<file path="src/rtl/debounce_bank.sv">
// debounce_bank: per-channel input synchroniser with a tick-gated stability counter.
// Define DEBOUNCE_BANK_EDGE_EN to build the registered rise/fall/changed pulse outputs.
module debounce_bank #(
    parameter int CHANNELS    = 4,
    parameter int STABLE_CNT  = 16,
    parameter int PRESCALE    = 1,
    parameter bit RESET_LEVEL = 1'b0
) (
    input  logic                clk,
    input  logic                rst_n,
    input  logic [CHANNELS-1:0] in,
    output logic [CHANNELS-1:0] out,
    output logic [CHANNELS-1:0] rise,
    output logic [CHANNELS-1:0] fall,
    output logic                changed
);

    localparam int CW = $clog2(STABLE_CNT + 1);
    localparam int PW = (PRESCALE > 1) ? $clog2(PRESCALE) : 1;
    localparam logic [CW-1:0] CNT_LAST = CW'(STABLE_CNT - 1);
    localparam logic [CW-1:0] CNT_ONE  = CW'(1);
    localparam logic [PW-1:0] PRE_LAST = PW'(PRESCALE - 1);
    localparam logic [PW-1:0] PRE_ONE  = PW'(1);
    localparam logic [CHANNELS-1:0] RST_VEC = {CHANNELS{RESET_LEVEL}};

    logic [CHANNELS-1:0]         sync1_r;
    logic [CHANNELS-1:0]         sync2_r;
    logic [CHANNELS-1:0]         out_r;
    logic [CHANNELS-1:0][CW-1:0] cnt_r;
    logic [CHANNELS-1:0][CW-1:0] cnt_nxt_s;
    logic [CHANNELS-1:0]         toggle_s;
    logic [PW-1:0]               pre_r;
    logic                        tick_s;

    // Shared sample tick: last count of the free-running prescaler.
    always_comb begin
        if (pre_r == PRE_LAST) begin
            tick_s = 1'b1;
        end else begin
            tick_s = 1'b0;
        end
    end

    // Per-channel stability count; an agreeing sample restarts the count, the
    // final disagreeing sample toggles the output instead of incrementing.
    always_comb begin
        cnt_nxt_s = cnt_r;
        toggle_s  = '0;
        for (int i = 0; i < CHANNELS; i++) begin
            if (!tick_s) begin
                cnt_nxt_s[i] = cnt_r[i];
            end else if (sync2_r[i] == out_r[i]) begin
                cnt_nxt_s[i] = '0;
            end else if (cnt_r[i] == CNT_LAST) begin
                cnt_nxt_s[i] = '0;
                toggle_s[i]  = 1'b1;
            end else begin
                cnt_nxt_s[i] = cnt_r[i] + CNT_ONE;
            end
        end
    end

    // Synchroniser, prescaler, counters and debounced level.
    always_ff @(posedge clk or negedge rst_n) begin
        if (!rst_n) begin
            sync1_r <= RST_VEC;
            sync2_r <= RST_VEC;
            out_r   <= RST_VEC;
            cnt_r   <= '0;
            pre_r   <= '0;
        end else begin
            sync1_r <= in;
            sync2_r <= sync1_r;
            out_r   <= out_r ^ toggle_s;
            cnt_r   <= cnt_nxt_s;
            if (tick_s) begin
                pre_r <= '0;
            end else begin
                pre_r <= pre_r + PRE_ONE;
            end
        end
    end

    assign out = out_r;

`ifdef DEBOUNCE_BANK_EDGE_EN
    logic [CHANNELS-1:0] rise_r;
    logic [CHANNELS-1:0] fall_r;
    logic                changed_r;

    // Edge pulses registered on the same edge as the toggle so they align with the new level.
    always_ff @(posedge clk or negedge rst_n) begin
        if (!rst_n) begin
            rise_r    <= '0;
            fall_r    <= '0;
            changed_r <= 1'b0;
        end else begin
            rise_r    <= toggle_s & ~out_r;
            fall_r    <= toggle_s & out_r;
            changed_r <= |toggle_s;
        end
    end

    assign rise    = rise_r;
    assign fall    = fall_r;
    assign changed = changed_r;
`else
    assign rise    = '0;
    assign fall    = '0;
    assign changed = 1'b0;
`endif

endmodule

</file>
<file path="config.mk">
export PLATFORM = ihp-sg13g2
export DESIGN_NAME = debounce_bank
export DESIGN_NICKNAME = d
export VERILOG_FILES = /design/src/rtl/debounce_bank.sv
export SDC_FILE = /design/constraint.sdc
export NUM_CORES = 1
export LEC_CHECK = 0
export BUFFER_PORTS_ARGS = -buffer_cell sg13g2_buf_1
export CORE_ASPECT_RATIO = 1.5
export CORE_MARGIN = 24
export CORE_UTILIZATION = 24
export CTS_CLUSTER_SIZE = 6
export DETAILED_ROUTE_END_ITERATION = 10
export MAX_ROUTING_LAYER = Metal4
export PLACE_DENSITY_LB_ADDON = 0.1
export SYNTH_ARGS = -nofsm -noshare
export SYNTH_HDL_FRONTEND = slang
export SYNTH_SLANG_ARGS = --single-unit
export TNS_END_PERCENT = 100
</file>
<file path="constraint.sdc">
create_clock -name clk -period 0.8 [get_ports clk]
set_input_delay 0.08 -clock clk [delete_from_list [all_inputs] [get_ports clk]]
set_output_delay 0.08 -clock clk [all_outputs]
set_load 0.005 [all_outputs]
</file>
# After elaboration in Yosys (flattened, before gate mapping)
# Cells that the tools add are included.
word_totals:
  elab_cells: 43
  input_bits: 6
  ff_bits: 33
  output_inout_bits: 13
classes:
  eq_ne: 8
  addsub: 5
  mux: 21
  bitwise: 1
op_table:
  columns: ["operator", "count"]
  rows:
  - ["2-to-1 mux 5 bit", 8]
  - ["adder 5 x 1 -> 5 bit, second input constant", 4]
  - ["== test 5 x 4 -> 1 bit, second input constant", 4]
  - ["2-to-1 mux 1 bit", 13]
  - ["== test 1 bit", 4]
  - ["bitwise XOR 4 bit", 1]
  - ["adder 1 bit, second input constant", 1]

# Longest topological paths before layout
# Gate-level depths: netlist of run 1.
logic_depth:
  word_depth: 5
  mapped_depth: 3
  depth_no_buf: 3

# Worst setup path after synthesis of run 1
# Ideal clock, no wire load.
synth_timing:
  path_type: "register -> register"
  start: "reg cnt_r[15] (netlist bit)"
  end: "reg out_r[3] (netlist: out[3])"
  slack_ps: 98
  path_stages_with_launch: 4
  arrival_ps: 580
  period_less_slack_ps: 702
  path_cell_list: "dfrbpq_1 -> nand4_1 -> nor2_2 -> mux2_1"
synth_via:
  elab_chain_len: 5
synth_rtl:
  columns: ["element", "line", "rtl"]
  rows:
  - ["from (decl)", "29", "logic [CHANNELS-1:0][CW-1:0] cnt_r;"]
  - ["from (signal assigned)", "75", "cnt_r <= cnt_nxt_s;"]
  - ["== test 5 x 4 -> 1 bit", "54", "end else if (cnt_r[i] == CNT_LAST) begin"]
  - ["2-to-1 mux 1 bit", "54", null]
  - ["2-to-1 mux 1 bit", "52", "end else if (sync2_r[i] == out_r[i]) begin"]
  - ["2-to-1 mux 1 bit", "50", "if (!tick_s) begin"]
  - ["bitwise XOR 4 bit", "74", "out_r <= out_r ^ toggle_s;"]
  - ["to (signal assigned)", "74", null]
  - ["to (decl)", "28", "logic [CHANNELS-1:0] out_r;"]
# Every way passes these cells.
# A chain may end at the register's enable or synchronous reset.

# Worst setup path in the final report of run 1
layout_timing:
  start: "reg cnt_r[5] (netlist bit)"
  end: "reg out_r[1] (netlist: out[1])"
# The elaborated chain is that of the path after synthesis.

==> results of run 1 <==
-- logic make-up after synthesis --
logic type / after synthesis / share of synthesized area (%)
buffers and inverters: 9 / 2.87
flip-flops: 32 / 68.9
AND/OR/NAND/NOR: 40 / 14.5
other: 1 / 0.319
XOR/XNOR: 16 / 10.2
multiplexers: 4 / 3.19
-- timing repair --
action	4_1_cts	5_1_grt
endpoints found under the hold margin	4	0
gates resized for setup	0	2
setup buffers	0	1
endpoints found under the setup margin	0	4
hold buffers	4	0
-- worst min-delay path by stage --
stage,cells past startpoint,end,start,slack (ns)
detailed placement,1,sync1_r[0],in[0],0.16
finish,2,cnt_r[14],rst_n,0.13
CTS,2,cnt_r[14],rst_n,0.12
global placement,1,sync1_r[3],in[3],0.16
global route,2,cnt_r[14],rst_n,0.11
floorplan,0,sync1_r[0],in[0],0.11
-- power by group through the flow --
stage                     Clock, mW  Sequential (mW)  Combinational, mW
after floorplan                   0             2.28             0.0593
after global placement            0             2.27              0.115
after detailed placement          0             2.27              0.117
after CTS                     0.794             2.25              0.129
after global routing          0.860             2.26              0.149
final                         0.757             2.25              0.129
-- cell usage after synthesis --
cell,instances
sg13g2_xor2_1,8
sg13g2_nand2_1,4
sg13g2_dfrbpq_1,32
sg13g2_tielo,1
sg13g2_and2_1,4
sg13g2_nor2_2,1
sg13g2_nor2b_1,4
sg13g2_nor2_1,19
sg13g2_nand4_1,4
sg13g2_nand3_1,4
sg13g2_mux2_1,4
sg13g2_xnor2_1,8
sg13g2_buf_1,9
-- critical path: stages (launching register included) --
cell	delay (ns)
sg13g2_dfrbpq_1	0.21
sg13g2_nand4_1	0.14
sg13g2_nor2_1	0.10
sg13g2_mux2_1	0.17
-- sequential cells by signal, indices dropped and copies added, names as in the netlist --
name     cells
cnt_r       20
out          4
sync1_r      4
sync2_r      4
-- cells in the final DEF, fill, tap and decap left out --
cell type             count
sg13g2_dfrbpq_1          30
sg13g2_nor2_1            19
sg13g2_buf_1             19
sg13g2_tielo              9
sg13g2_buf_4              9
sg13g2_xnor2_1            8
sg13g2_xor2_1             8
sg13g2_nand3_1            4
sg13g2_nand2_1            4
sg13g2_nand4_1            4
sg13g2_nor2b_1            4
sg13g2_and2_1             4
sg13g2_mux2_1             4
sg13g2_dlygate4sd3_1      4
sg13g2_dfrbpq_2           2
sg13g2_buf_2              2
sg13g2_nor2_2             1
sg13g2_buf_8              1
-- metal layers --
metal | GRT usage [%] | vias up | wire (um)
Metal1 | - | 408 | -
Metal4 | 0 | 0 | 2
Metal5 | - | - | 0
Metal2 | 5.76 | 303 | 1600
Metal3 | 3.87 | 2 | 1350
-- cell type report --
| cell class | count | area (um^2) | area share (%) |
|---|---|---|---|
| Tie cell | 9 | 65.3 | 2.47 |
| Clock buffer | 9 | 131 | 4.93 |
| Timing Repair Buffer | 26 | 245 | 9.25 |
| Sequential cell | 32 | 1570 | 59.4 |
| Multi-Input combinational cell | 60 | 635 | 24.0 |
-- per-stage QoR --
stage / hold WS (ns) / utilization, % / cell area [um^2]
2_1_floorplan: 0.112 / - / 2330
3_3_place_gp: 0.164 / 27.2 / 2440
3_5_place_dp: 0.164 / 27.2 / 2440
4_1_cts: 0.122 / 29.4 / 2640
5_1_grt: 0.107 / 29.5 / 2650
6_report: 0.129 / 29.5 / 2650
==> impl_metrics.prom, run 1 <==
# TYPE chip_impl_metric gauge
chip_impl_info{name="critical_path.reg2reg.startpoint",value="cnt_r[5]"} 1
chip_impl_info{name="worst_setup_path_category",value="register to register"} 1
chip_impl_info{name="startpoint_type",value="register"} 1
chip_impl_metric{name="final_nets",unit=""} 144
chip_impl_metric{name="row_count",unit=""} 30
chip_impl_metric{name="clkTransAtPathRegs",unit="ns"} 0.04
chip_impl_metric{name="grt_max_degree",unit=""} 9
chip_impl_metric{name="drt_pass_1_iters",unit=""} 3
chip_impl_metric{name="numCtsBuffers",unit=""} 9
chip_impl_metric{name="avgViaCountPerCell",unit=""} 5.24
chip_impl_metric{name="chipHeight",unit="um"} 167
chip_impl_metric{name="internal-power",unit="mW"} 2.70
chip_impl_info{name="critPathLaunch",value="cnt_r[5]"} 1
chip_impl_metric{name="cellPowerDensity",unit="nW/um^2"} 1190
chip_impl_metric{name="netSwitchingFraction",unit="%"} 14.0
chip_impl_metric{name="taps",unit=""} 0
chip_impl_metric{name="synth_largest_type_area_fraction",unit="%"} 68.9
chip_impl_metric{name="syn2layout_area_growth",unit="%"} 16.3
chip_impl_metric{name="drv_fanout",unit=""} 0
chip_impl_metric{name="synth_sequential_area_ratio",unit="%"} 68.9
chip_impl_info{name="hold_path_class",value="input port to async pin"} 1
chip_impl_metric{name="detailedPlacementHpwl",unit="mm"} 2.24
chip_impl_metric{name="routabilityCongestion",unit=""} 0.580
chip_impl_metric{name="final.fill_count",unit=""} 599
chip_impl_info{name="yosysTopAreaCell",value="sg13g2_dfrbpq_1"} 1
chip_impl_metric{name="drt_wl_total",unit="mm"} 2.96
chip_impl_metric{name="setup-violations-final",unit=""} 0
chip_impl_metric{name="drc",unit=""} 0
chip_impl_metric{name="diodes",unit=""} 0
chip_impl_metric{name="grt_overflow_total",unit=""} 0
chip_impl_metric{name="core_region_area",unit="um^2"} 8980
chip_impl_metric{name="clk_latency",unit="ns"} 0.22
chip_impl_metric{name="pin_count",unit=""} 19
chip_impl_metric{name="reg2reg_depth",unit=""} 3
chip_impl_metric{name="final.period_utilization",unit="%"} 91.5
chip_impl_metric{name="final.setup_skew",unit="ns"} 0.00220
chip_impl_metric{name="cts-root-to-sink-buffers",unit=""} 2
chip_impl_metric{name="drt_iter0_drc",unit=""} 27
chip_impl_metric{name="sequentialPowerShare",unit="%"} 71.8
chip_impl_metric{name="htree_levels",unit=""} 3
chip_impl_metric{name="syn-instance-count",unit=""} 102
chip_impl_metric{name="maxSlewHeadroom",unit="%"} 90.7
chip_impl_metric{name="place_inst",unit=""} 122
chip_impl_metric{name="initial_utilization",unit="%"} 25.3
chip_impl_info{name="ctsRootBufferMaster",value="sg13g2_buf_4"} 1
chip_impl_metric{name="ant_nets",unit=""} 0
chip_impl_info{name="synth.area.top_cells",value="sg13g2_dfrbpq_1 (69%), sg13g2_nor2_1 (6.1%), sg13g2_xnor2_1 (5.1%)"} 1
chip_impl_metric{name="routed-via-count",unit=""} 713
chip_impl_metric{name="max_slew.worst_pin.slew",unit="ns"} 0.232
chip_impl_info{name="rsz0062_at_grt",value="no"} 1
chip_impl_metric{name="fin_tns_setup",unit="ns"} 0
chip_impl_metric{name="worst_ep_required_time",unit="ns"} 0.90
chip_impl_metric{name="combinational_group_share_of_total_power",unit="%"} 4.1
chip_impl_metric{name="synth.ff_latch_count",unit=""} 32
chip_impl_metric{name="share_clk_of_total_power",unit="%"} 24.1
chip_impl_metric{name="ys_warn_count",unit=""} 1
chip_impl_metric{name="smallest_setup_slack_after_layout",unit="ns"} 0.0679
chip_impl_metric{name="dieWidth",unit="um"} 128
chip_impl_metric{name="total_power",unit="mW"} 3.14
chip_impl_info{name="tritoncts",value="done"} 1
chip_impl_metric{name="min_period",unit="ns"} 0.732
chip_impl_metric{name="cellLeakagePower",unit="nW"} 407
chip_impl_metric{name="clock-sinks",unit=""} 32
chip_impl_metric{name="syn_area",unit="um^2"} 2280
chip_impl_metric{name="critical_path_peak_fanout",unit=""} 4
chip_impl_metric{name="hold_viol_final",unit=""} 0
chip_impl_info{name="critical_path.endpoint_type",value="register"} 1
chip_impl_metric{name="worst_ir_drop_vdd",unit="uV"} 7290
chip_impl_metric{name="worst_ep_arrival_time",unit="ns"} 0.84
chip_impl_info{name="timing.critical_path.to",value="out[1]"} 1
chip_impl_metric{name="regToRegSetupSlack",unit="ns"} 0.07
chip_impl_metric{name="gr-usage-all-layers",unit="%"} 3.26
chip_impl_metric{name="via_count_of_the_first_global_routing_pass",unit=""} 856
chip_impl_metric{name="fraction_of_layout_cells_with_a_size_suffix_above_1",unit="%"} 11.0
chip_impl_metric{name="count_of_unique_library_cells_instantiated_by_yosys",unit=""} 13
chip_impl_metric{name="fmax",unit="MHz"} 1370
chip_impl_metric{name="pre_cts_ws",unit="ns"} 0.0471
chip_impl_metric{name="portBuffers",unit=""} 9
chip_impl_metric{name="maxSlewViolCount",unit=""} 0
chip_impl_metric{name="layout.cells.non_filler",unit=""} 136
chip_impl_info{name="worstReg2RegEnd",value="out[1]"} 1
chip_impl_metric{name="net_switching_power_figure",unit="mW"} 0.440
chip_impl_metric{name="antenna_violations_before_repair",unit=""} 0
chip_impl_info{name="run_status",value="complete, no violations"} 1
chip_impl_metric{name="grt_first_pass_wirelength",unit="mm"} 5.04
chip_impl_metric{name="max_cap_violations",unit=""} 0
chip_impl_metric{name="syn_area_per_cell",unit="um^2"} 22.3
chip_impl_metric{name="drt-wirelength-per-cell",unit="um"} 21.8
chip_impl_metric{name="die_area",unit="um^2"} 21300
Power figures use the tool's default switching activity.
==> inputs of run 2 (changes only) <==
CTS_CLUSTER_SIZE = 4   (was 6)
clock period = 0.9 ns   (was 0.8 ns; I/O delays follow)
==> impl_metrics.prom, run 2 (synthesized netlist as in run 1, its figures left out) <==
# TYPE chip_impl_metric gauge
chip_impl_metric{name="numCtsBuffers",unit=""} 9
chip_impl_metric{name="cellPowerDensity",unit="nW/um^2"} 1070
chip_impl_metric{name="critical_path_peak_fanout",unit=""} 5
chip_impl_metric{name="finalCoreUtilization",unit="%"} 29.0
chip_impl_info{name="ctsRootBufferMaster",value="sg13g2_buf_4"} 1
chip_impl_metric{name="fraction_of_layout_cells_with_a_size_suffix_above_1",unit="%"} 11.7
chip_impl_metric{name="detailedPlacementHpwl",unit="mm"} 2.28
chip_impl_metric{name="gr-usage-all-layers",unit="%"} 3.21
chip_impl_metric{name="post_cts_resize_count",unit=""} 0
chip_impl_metric{name="initial_utilization",unit="%"} 25.3
chip_impl_metric{name="cts-root-to-sink-buffers",unit=""} 2
chip_impl_metric{name="htree_levels",unit=""} 3
chip_impl_info{name="crit_slowest_cell",value="sg13g2_dfrbpq_1"} 1
chip_impl_metric{name="clkTransAtPathRegs",unit="ns"} 0.04
chip_impl_metric{name="antenna_violations_before_repair",unit=""} 0
chip_impl_info{name="worst_setup_path_category",value="register to register"} 1
chip_impl_metric{name="drt_pass_1_iters",unit=""} 4
chip_impl_metric{name="avgViaCountPerCell",unit=""} 5.40
chip_impl_metric{name="syn2layout_area_growth",unit="%"} 14.4
chip_impl_metric{name="drt_iter0_drc",unit=""} 26
chip_impl_metric{name="final_non_filler_cell_area",unit="um^2"} 2600
chip_impl_info{name="most-common-layout-cells",value="sg13g2_dfrbpq_1 (32), sg13g2_nor2_1 (19), sg13g2_tielo (9), sg13g2_buf_4 (9), sg13g2_buf_1 (9)"} 1
chip_impl_metric{name="routed-via-count",unit=""} 691
chip_impl_metric{name="die_area",unit="um^2"} 21300
chip_impl_metric{name="chipHeight",unit="um"} 167
chip_impl_metric{name="drt-wirelength-per-cell",unit="um"} 23.5
chip_impl_metric{name="ant_nets",unit=""} 0
chip_impl_info{name="commonest_non_fill_non_tap_cell_in_the_layout",value="sg13g2_dfrbpq_1"} 1
chip_impl_metric{name="post_cts_hold_buffer_count",unit=""} 4
chip_impl_metric{name="portBuffers",unit=""} 9
chip_impl_metric{name="critical_path.max_stage_delay",unit="ns"} 0.23
chip_impl_info{name="rsz0062_at_grt",value="no"} 1
chip_impl_info{name="register_bank_with_the_most_flops",value="cnt_r"} 1
chip_impl_metric{name="min_period",unit="ns"} 0.791
chip_impl_metric{name="clk_latency",unit="ns"} 0.22
chip_impl_info{name="tritoncts",value="done"} 1
chip_impl_metric{name="total_power",unit="mW"} 2.80
chip_impl_metric{name="worst_ir_drop_vdd",unit="uV"} 3870
chip_impl_metric{name="setup-violations-final",unit=""} 0
chip_impl_info{name="hold_path_class",value="input port to async pin"} 1
chip_impl_info{name="critical_path.endpoint_type",value="register"} 1
chip_impl_info{name="path_cells",value="nand4_1 -> nor2_2 -> mux2_1"} 1
chip_impl_metric{name="diodes",unit=""} 0
chip_impl_metric{name="core_region_area",unit="um^2"} 8980
chip_impl_metric{name="fmax",unit="MHz"} 1260
chip_impl_metric{name="final.period_utilization",unit="%"} 87.9
chip_impl_info{name="run_status",value="complete, no violations"} 1
chip_impl_metric{name="max_cap_violations",unit=""} 0
chip_impl_metric{name="largest_register_ffs",unit=""} 20
chip_impl_metric{name="layout.cells.non_filler",unit=""} 128
chip_impl_metric{name="clock-sinks",unit=""} 32
chip_impl_metric{name="row_count",unit=""} 30
chip_impl_metric{name="max_slew.worst_pin.slew",unit="ns"} 0.210
chip_impl_metric{name="drt_wl_total",unit="mm"} 3.01
chip_impl_metric{name="grt_overflow_total",unit=""} 0
chip_impl_metric{name="pin_count",unit=""} 19
chip_impl_metric{name="cellLeakagePower",unit="nW"} 410
chip_impl_metric{name="worst_ep_arrival_time",unit="ns"} 0.89
chip_impl_metric{name="grt_first_pass_wirelength",unit="mm"} 4.91
chip_impl_metric{name="worst_ep_required_time",unit="ns"} 1.00
chip_impl_metric{name="maxSlewViolCount",unit=""} 0
chip_impl_metric{name="cts_post_setup_buffers_inserted",unit=""} 0
chip_impl_metric{name="taps",unit=""} 0
chip_impl_metric{name="final_nets",unit=""} 136
chip_impl_info{name="startpoint_type",value="register"} 1
chip_impl_metric{name="area_after_dpl",unit="um^2"} 2410
chip_impl_metric{name="maxSlewHeadroom",unit="%"} 91.6
chip_impl_metric{name="final.setup_skew",unit="ns"} 0.00301
chip_impl_metric{name="grt_max_degree",unit=""} 9
chip_impl_metric{name="fin_tns_setup",unit="ns"} 0
chip_impl_metric{name="via_count_of_the_first_global_routing_pass",unit=""} 772
chip_impl_metric{name="drv_fanout",unit=""} 0
chip_impl_metric{name="place_inst",unit=""} 115
chip_impl_metric{name="routabilityCongestion",unit=""} 0.580
chip_impl_metric{name="drc",unit=""} 0
chip_impl_metric{name="hold_viol_final",unit=""} 0
chip_impl_metric{name="dieWidth",unit="um"} 128
-- run 2: changes by cell type in the layout (fill, tap and decap cells not counted), sizes merged --
cell,before,now
buf,31,23
-- run 2: critical path: cells and delay by family, from the launching register on --
family | cells | cell delay, ns
multiplexers | 1 | 0.16
flip-flops | 1 | 0.23
AND/OR/NAND/NOR | 2 | 0.29
-- run 2: path summary, 6_finish.rpt --
kind                                 start          to  slack [ns]  cells after the start
worst max-delay path             cnt_r[15]      out[3]        0.11                      3
worst min-delay path                 rst_n      out[2]        0.17                      2
worst max register to register   cnt_r[15]      out[3]        0.11                      3
worst min register to register  sync1_r[2]  sync2_r[2]        0.19                      0
max in group asynchronous            rst_n  sync1_r[3]        0.54                      3
min in group clk                sync1_r[2]  sync2_r[2]        0.19                      0
-- run 2: layout make-up --
cell class                 count  area, um^2
sequential                    32        1570
clock buffer                   9         131
multi-input combinational     60         635
fill                         596        6380
tie                            9        65.3
timing repair buffer          18         205
-- run 2: per-layer routing --
layer   share of wire [%]  GRT usage (%)  vias up  routed length [um]
Metal5                  0              -        -                   0
Metal4               0.60              0        0                  18
Metal3                 45           3.80        5                1360
Metal2                 54           5.67      297                1620
Metal1                  -              -      389                   -
-- run 2: where the power goes --
group / internal (mW) / total, mW / switching (mW)
registers: 1.98 / 2.01 / 0.0332
logic: 0.0504 / 0.100 / 0.0495
clock network: 0.365 / 0.685 / 0.320
total: 2.39 / 2.80 / 0.403
-- run 2: stage by stage --
stage	hold WS, ns	setup WS (ns)
after detailed placement	0.174	0.124
after global routing	0.161	0.0297
after floorplan	0.122	0.198
after global placement	0.175	0.122
after CTS	0.169	0.115
final	0.172	0.109
==> inputs of run 3 (changes only) <==
==> constraint.sdc (replaced) <==
create_clock -name clk -period 0.9 [get_ports clk]
set_input_delay 0.18 -clock clk [delete_from_list [all_inputs] [get_ports clk]]
set_output_delay 0.18 -clock clk [all_outputs]
set_load 0.005 [all_outputs]
==> impl_metrics.prom, run 3 (synthesized netlist as in run 1, its figures left out) <==
# TYPE chip_impl_metric gauge
chip_impl_metric{name="largest_register_ffs",unit=""} 20
chip_impl_metric{name="numCtsBuffers",unit=""} 9
chip_impl_metric{name="taps",unit=""} 0
chip_impl_metric{name="dieWidth",unit="um"} 128
chip_impl_metric{name="initial_utilization",unit="%"} 25.3
chip_impl_metric{name="drt-wirelength-per-cell",unit="um"} 23.9
chip_impl_metric{name="grt_max_degree",unit=""} 9
chip_impl_metric{name="critical_path_peak_fanout",unit=""} 5
chip_impl_info{name="startpoint_type",value="register"} 1
chip_impl_metric{name="chipHeight",unit="um"} 167
chip_impl_metric{name="routed-via-count",unit=""} 678
chip_impl_metric{name="worst_ep_required_time",unit="ns"} 1.00
chip_impl_metric{name="cts_post_setup_buffers_inserted",unit=""} 0
chip_impl_metric{name="pin_count",unit=""} 19
chip_impl_info{name="path_cells",value="nand4_1 -> nor2_2 -> mux2_1"} 1
chip_impl_info{name="critical_path.endpoint_type",value="register"} 1
chip_impl_metric{name="layout.cells.non_filler",unit=""} 123
chip_impl_metric{name="area_after_dpl",unit="um^2"} 2370
chip_impl_metric{name="cellPowerDensity",unit="nW/um^2"} 1110
chip_impl_metric{name="post_cts_resize_count",unit=""} 0
chip_impl_metric{name="max_slew.worst_pin.slew",unit="ns"} 0.215
chip_impl_metric{name="netSwitchingFraction",unit="%"} 14.0
chip_impl_metric{name="ant_nets",unit=""} 0
chip_impl_metric{name="portBuffers",unit=""} 9
chip_impl_metric{name="final.period_utilization",unit="%"} 84.7
chip_impl_metric{name="path_depth",unit=""} 3
chip_impl_metric{name="cellLeakagePower",unit="nW"} 413
chip_impl_info{name="register_bank_with_the_most_flops",value="cnt_r"} 1
chip_impl_metric{name="fraction_of_layout_cells_with_a_size_suffix_above_1",unit="%"} 10.6
chip_impl_metric{name="critical_path.max_stage_delay",unit="ns"} 0.23
chip_impl_metric{name="via_count_of_the_first_global_routing_pass",unit=""} 751
chip_impl_metric{name="final_nets",unit=""} 131
chip_impl_metric{name="drc",unit=""} 0
chip_impl_metric{name="metal3_length",unit="mm"} 1.28
chip_impl_info{name="ctsRootBufferMaster",value="sg13g2_buf_4"} 1
chip_impl_metric{name="detailed_routing_wirelength_on_metal2",unit="mm"} 1.65
chip_impl_metric{name="drt_wl_total",unit="mm"} 2.94
chip_impl_metric{name="drt_pass_1_iters",unit=""} 4
chip_impl_metric{name="clkTransAtPathRegs",unit="ns"} 0.04
chip_impl_metric{name="grt_first_pass_wirelength",unit="mm"} 4.68
chip_impl_metric{name="worst_ep_arrival_time",unit="ns"} 0.86
chip_impl_metric{name="detailedPlacementHpwl",unit="mm"} 2.28
chip_impl_metric{name="drt_iter0_drc",unit=""} 17
chip_impl_metric{name="diodes",unit=""} 0
chip_impl_metric{name="worst_ir_drop_vdd",unit="uV"} 3780
chip_impl_metric{name="post_cts_hold_buffer_count",unit=""} 0
chip_impl_metric{name="syn2layout_area_growth",unit="%"} 9.81
chip_impl_metric{name="clock-sinks",unit=""} 32
chip_impl_info{name="hold_path_class",value="input port to register"} 1
chip_impl_metric{name="hold_viol_final",unit=""} 0
chip_impl_metric{name="fin_tns_setup",unit="ns"} 0
chip_impl_metric{name="cts-root-to-sink-buffers",unit=""} 2
chip_impl_metric{name="setup-violations-final",unit=""} 0
chip_impl_metric{name="critPathBufInv",unit=""} 0
chip_impl_info{name="most-common-layout-cells",value="sg13g2_dfrbpq_1 (32), sg13g2_nor2_1 (19), sg13g2_buf_1 (10), sg13g2_tielo (9), sg13g2_buf_4 (9)"} 1
chip_impl_info{name="cp_top_family",value="simple AND/OR/NAND/NOR gates"} 1
chip_impl_metric{name="place_inst",unit=""} 114
chip_impl_metric{name="drv_fanout",unit=""} 0
chip_impl_metric{name="combinational_group_share_of_total_power",unit="%"} 2.9
chip_impl_metric{name="maxSlewViolCount",unit=""} 0
chip_impl_metric{name="maxSlewHeadroom",unit="%"} 91.4
chip_impl_info{name="rsz0062_at_grt",value="no"} 1
chip_impl_metric{name="avgViaCountPerCell",unit=""} 5.51
chip_impl_metric{name="row_count",unit=""} 30
chip_impl_info{name="crit_slowest_cell",value="sg13g2_dfrbpq_1"} 1
chip_impl_metric{name="share_clk_of_total_power",unit="%"} 24.3
chip_impl_metric{name="die_area",unit="um^2"} 21300
chip_impl_metric{name="antenna_violations_before_repair",unit=""} 0
chip_impl_info{name="run_status",value="complete, no violations"} 1
chip_impl_metric{name="wl_metal4",unit="um"} 0
chip_impl_metric{name="fmax",unit="MHz"} 1310
chip_impl_info{name="tritoncts",value="done"} 1
chip_impl_info{name="worst_setup_path_category",value="register to register"} 1
chip_impl_metric{name="htree_levels",unit=""} 3
chip_impl_metric{name="final_non_filler_cell_area",unit="um^2"} 2500
chip_impl_metric{name="reg2reg_depth",unit=""} 3
chip_impl_metric{name="sequentialPowerShare",unit="%"} 72.8
chip_impl_metric{name="routabilityCongestion",unit=""} 0.583
chip_impl_metric{name="max_cap_violations",unit=""} 0
chip_impl_metric{name="min_period",unit="ns"} 0.763
chip_impl_metric{name="gr-usage-all-layers",unit="%"} 3.04
chip_impl_metric{name="core_region_area",unit="um^2"} 8980
chip_impl_metric{name="clk_latency",unit="ns"} 0.22
chip_impl_metric{name="internal-power",unit="mW"} 2.38
chip_impl_metric{name="grt_overflow_total",unit=""} 0
chip_impl_metric{name="final.setup_skew",unit="ns"} 0.00353
chip_impl_info{name="commonest_non_fill_non_tap_cell_in_the_layout",value="sg13g2_dfrbpq_1"} 1
chip_impl_metric{name="hold_path_depth",unit=""} 1
chip_impl_metric{name="net_switching_power_figure",unit="mW"} 0.386
[run 3: power groups by stage]
stage               sequential (mW)  clock [mW]  combinational [mW]
global placement               2.03           0              0.0803
floorplan                      2.02           0              0.0528
CTS                            2.01       0.699              0.0811
global route                   2.01       0.759              0.0947
finish                         2.01       0.670              0.0813
detailed placement             2.03           0              0.0803
[run 3: path summary, 6_finish.rpt]
kind	endpoint	startpoint	slack, ns
worst max-delay path	out[3]	cnt_r[15]	0.14
worst min-delay path	sync1_r[0]	in[0]	0.04
worst max register to register	out[3]	cnt_r[15]	0.14
worst min register to register	sync2_r[3]	sync1_r[3]	0.19
max in group asynchronous	cnt_r[12]	rst_n	0.43
min in group asynchronous	sync2_r[2]	rst_n	0.25
[run 3: final cells by class]
| class | count | area, um^2 |
|---|---|---|
| Clock buffer | 9 | 131 |
| Fill cell | 608 | 6480 |
| Multi-Input combinational cell | 60 | 635 |
| Sequential cell | 32 | 1570 |
| Tie cell | 9 | 65.3 |
| Timing Repair Buffer | 13 | 99.8 |
[run 3: per-layer routing]
layer | GRT usage [%] | share of wire [%]
Metal2 | 5.82 | 56
Metal4 | 0 | 0
Metal5 | - | 0
Metal3 | 3.26 | 44
[run 3: stage by stage]
stage          worst slack [ns]  power [mW]  utilization (%)  hold slack [ns]
3_3_place_gp              0.118        2.11             26.4            0.184
2_1_floorplan             0.198        2.08                -            0.184
3_5_place_dp              0.142        2.11             26.4            0.186
4_1_cts                   0.118        2.79             27.8           0.0309
6_report                  0.137        2.76             27.8           0.0428
5_1_grt                  0.0593        2.87             27.8           0.0162
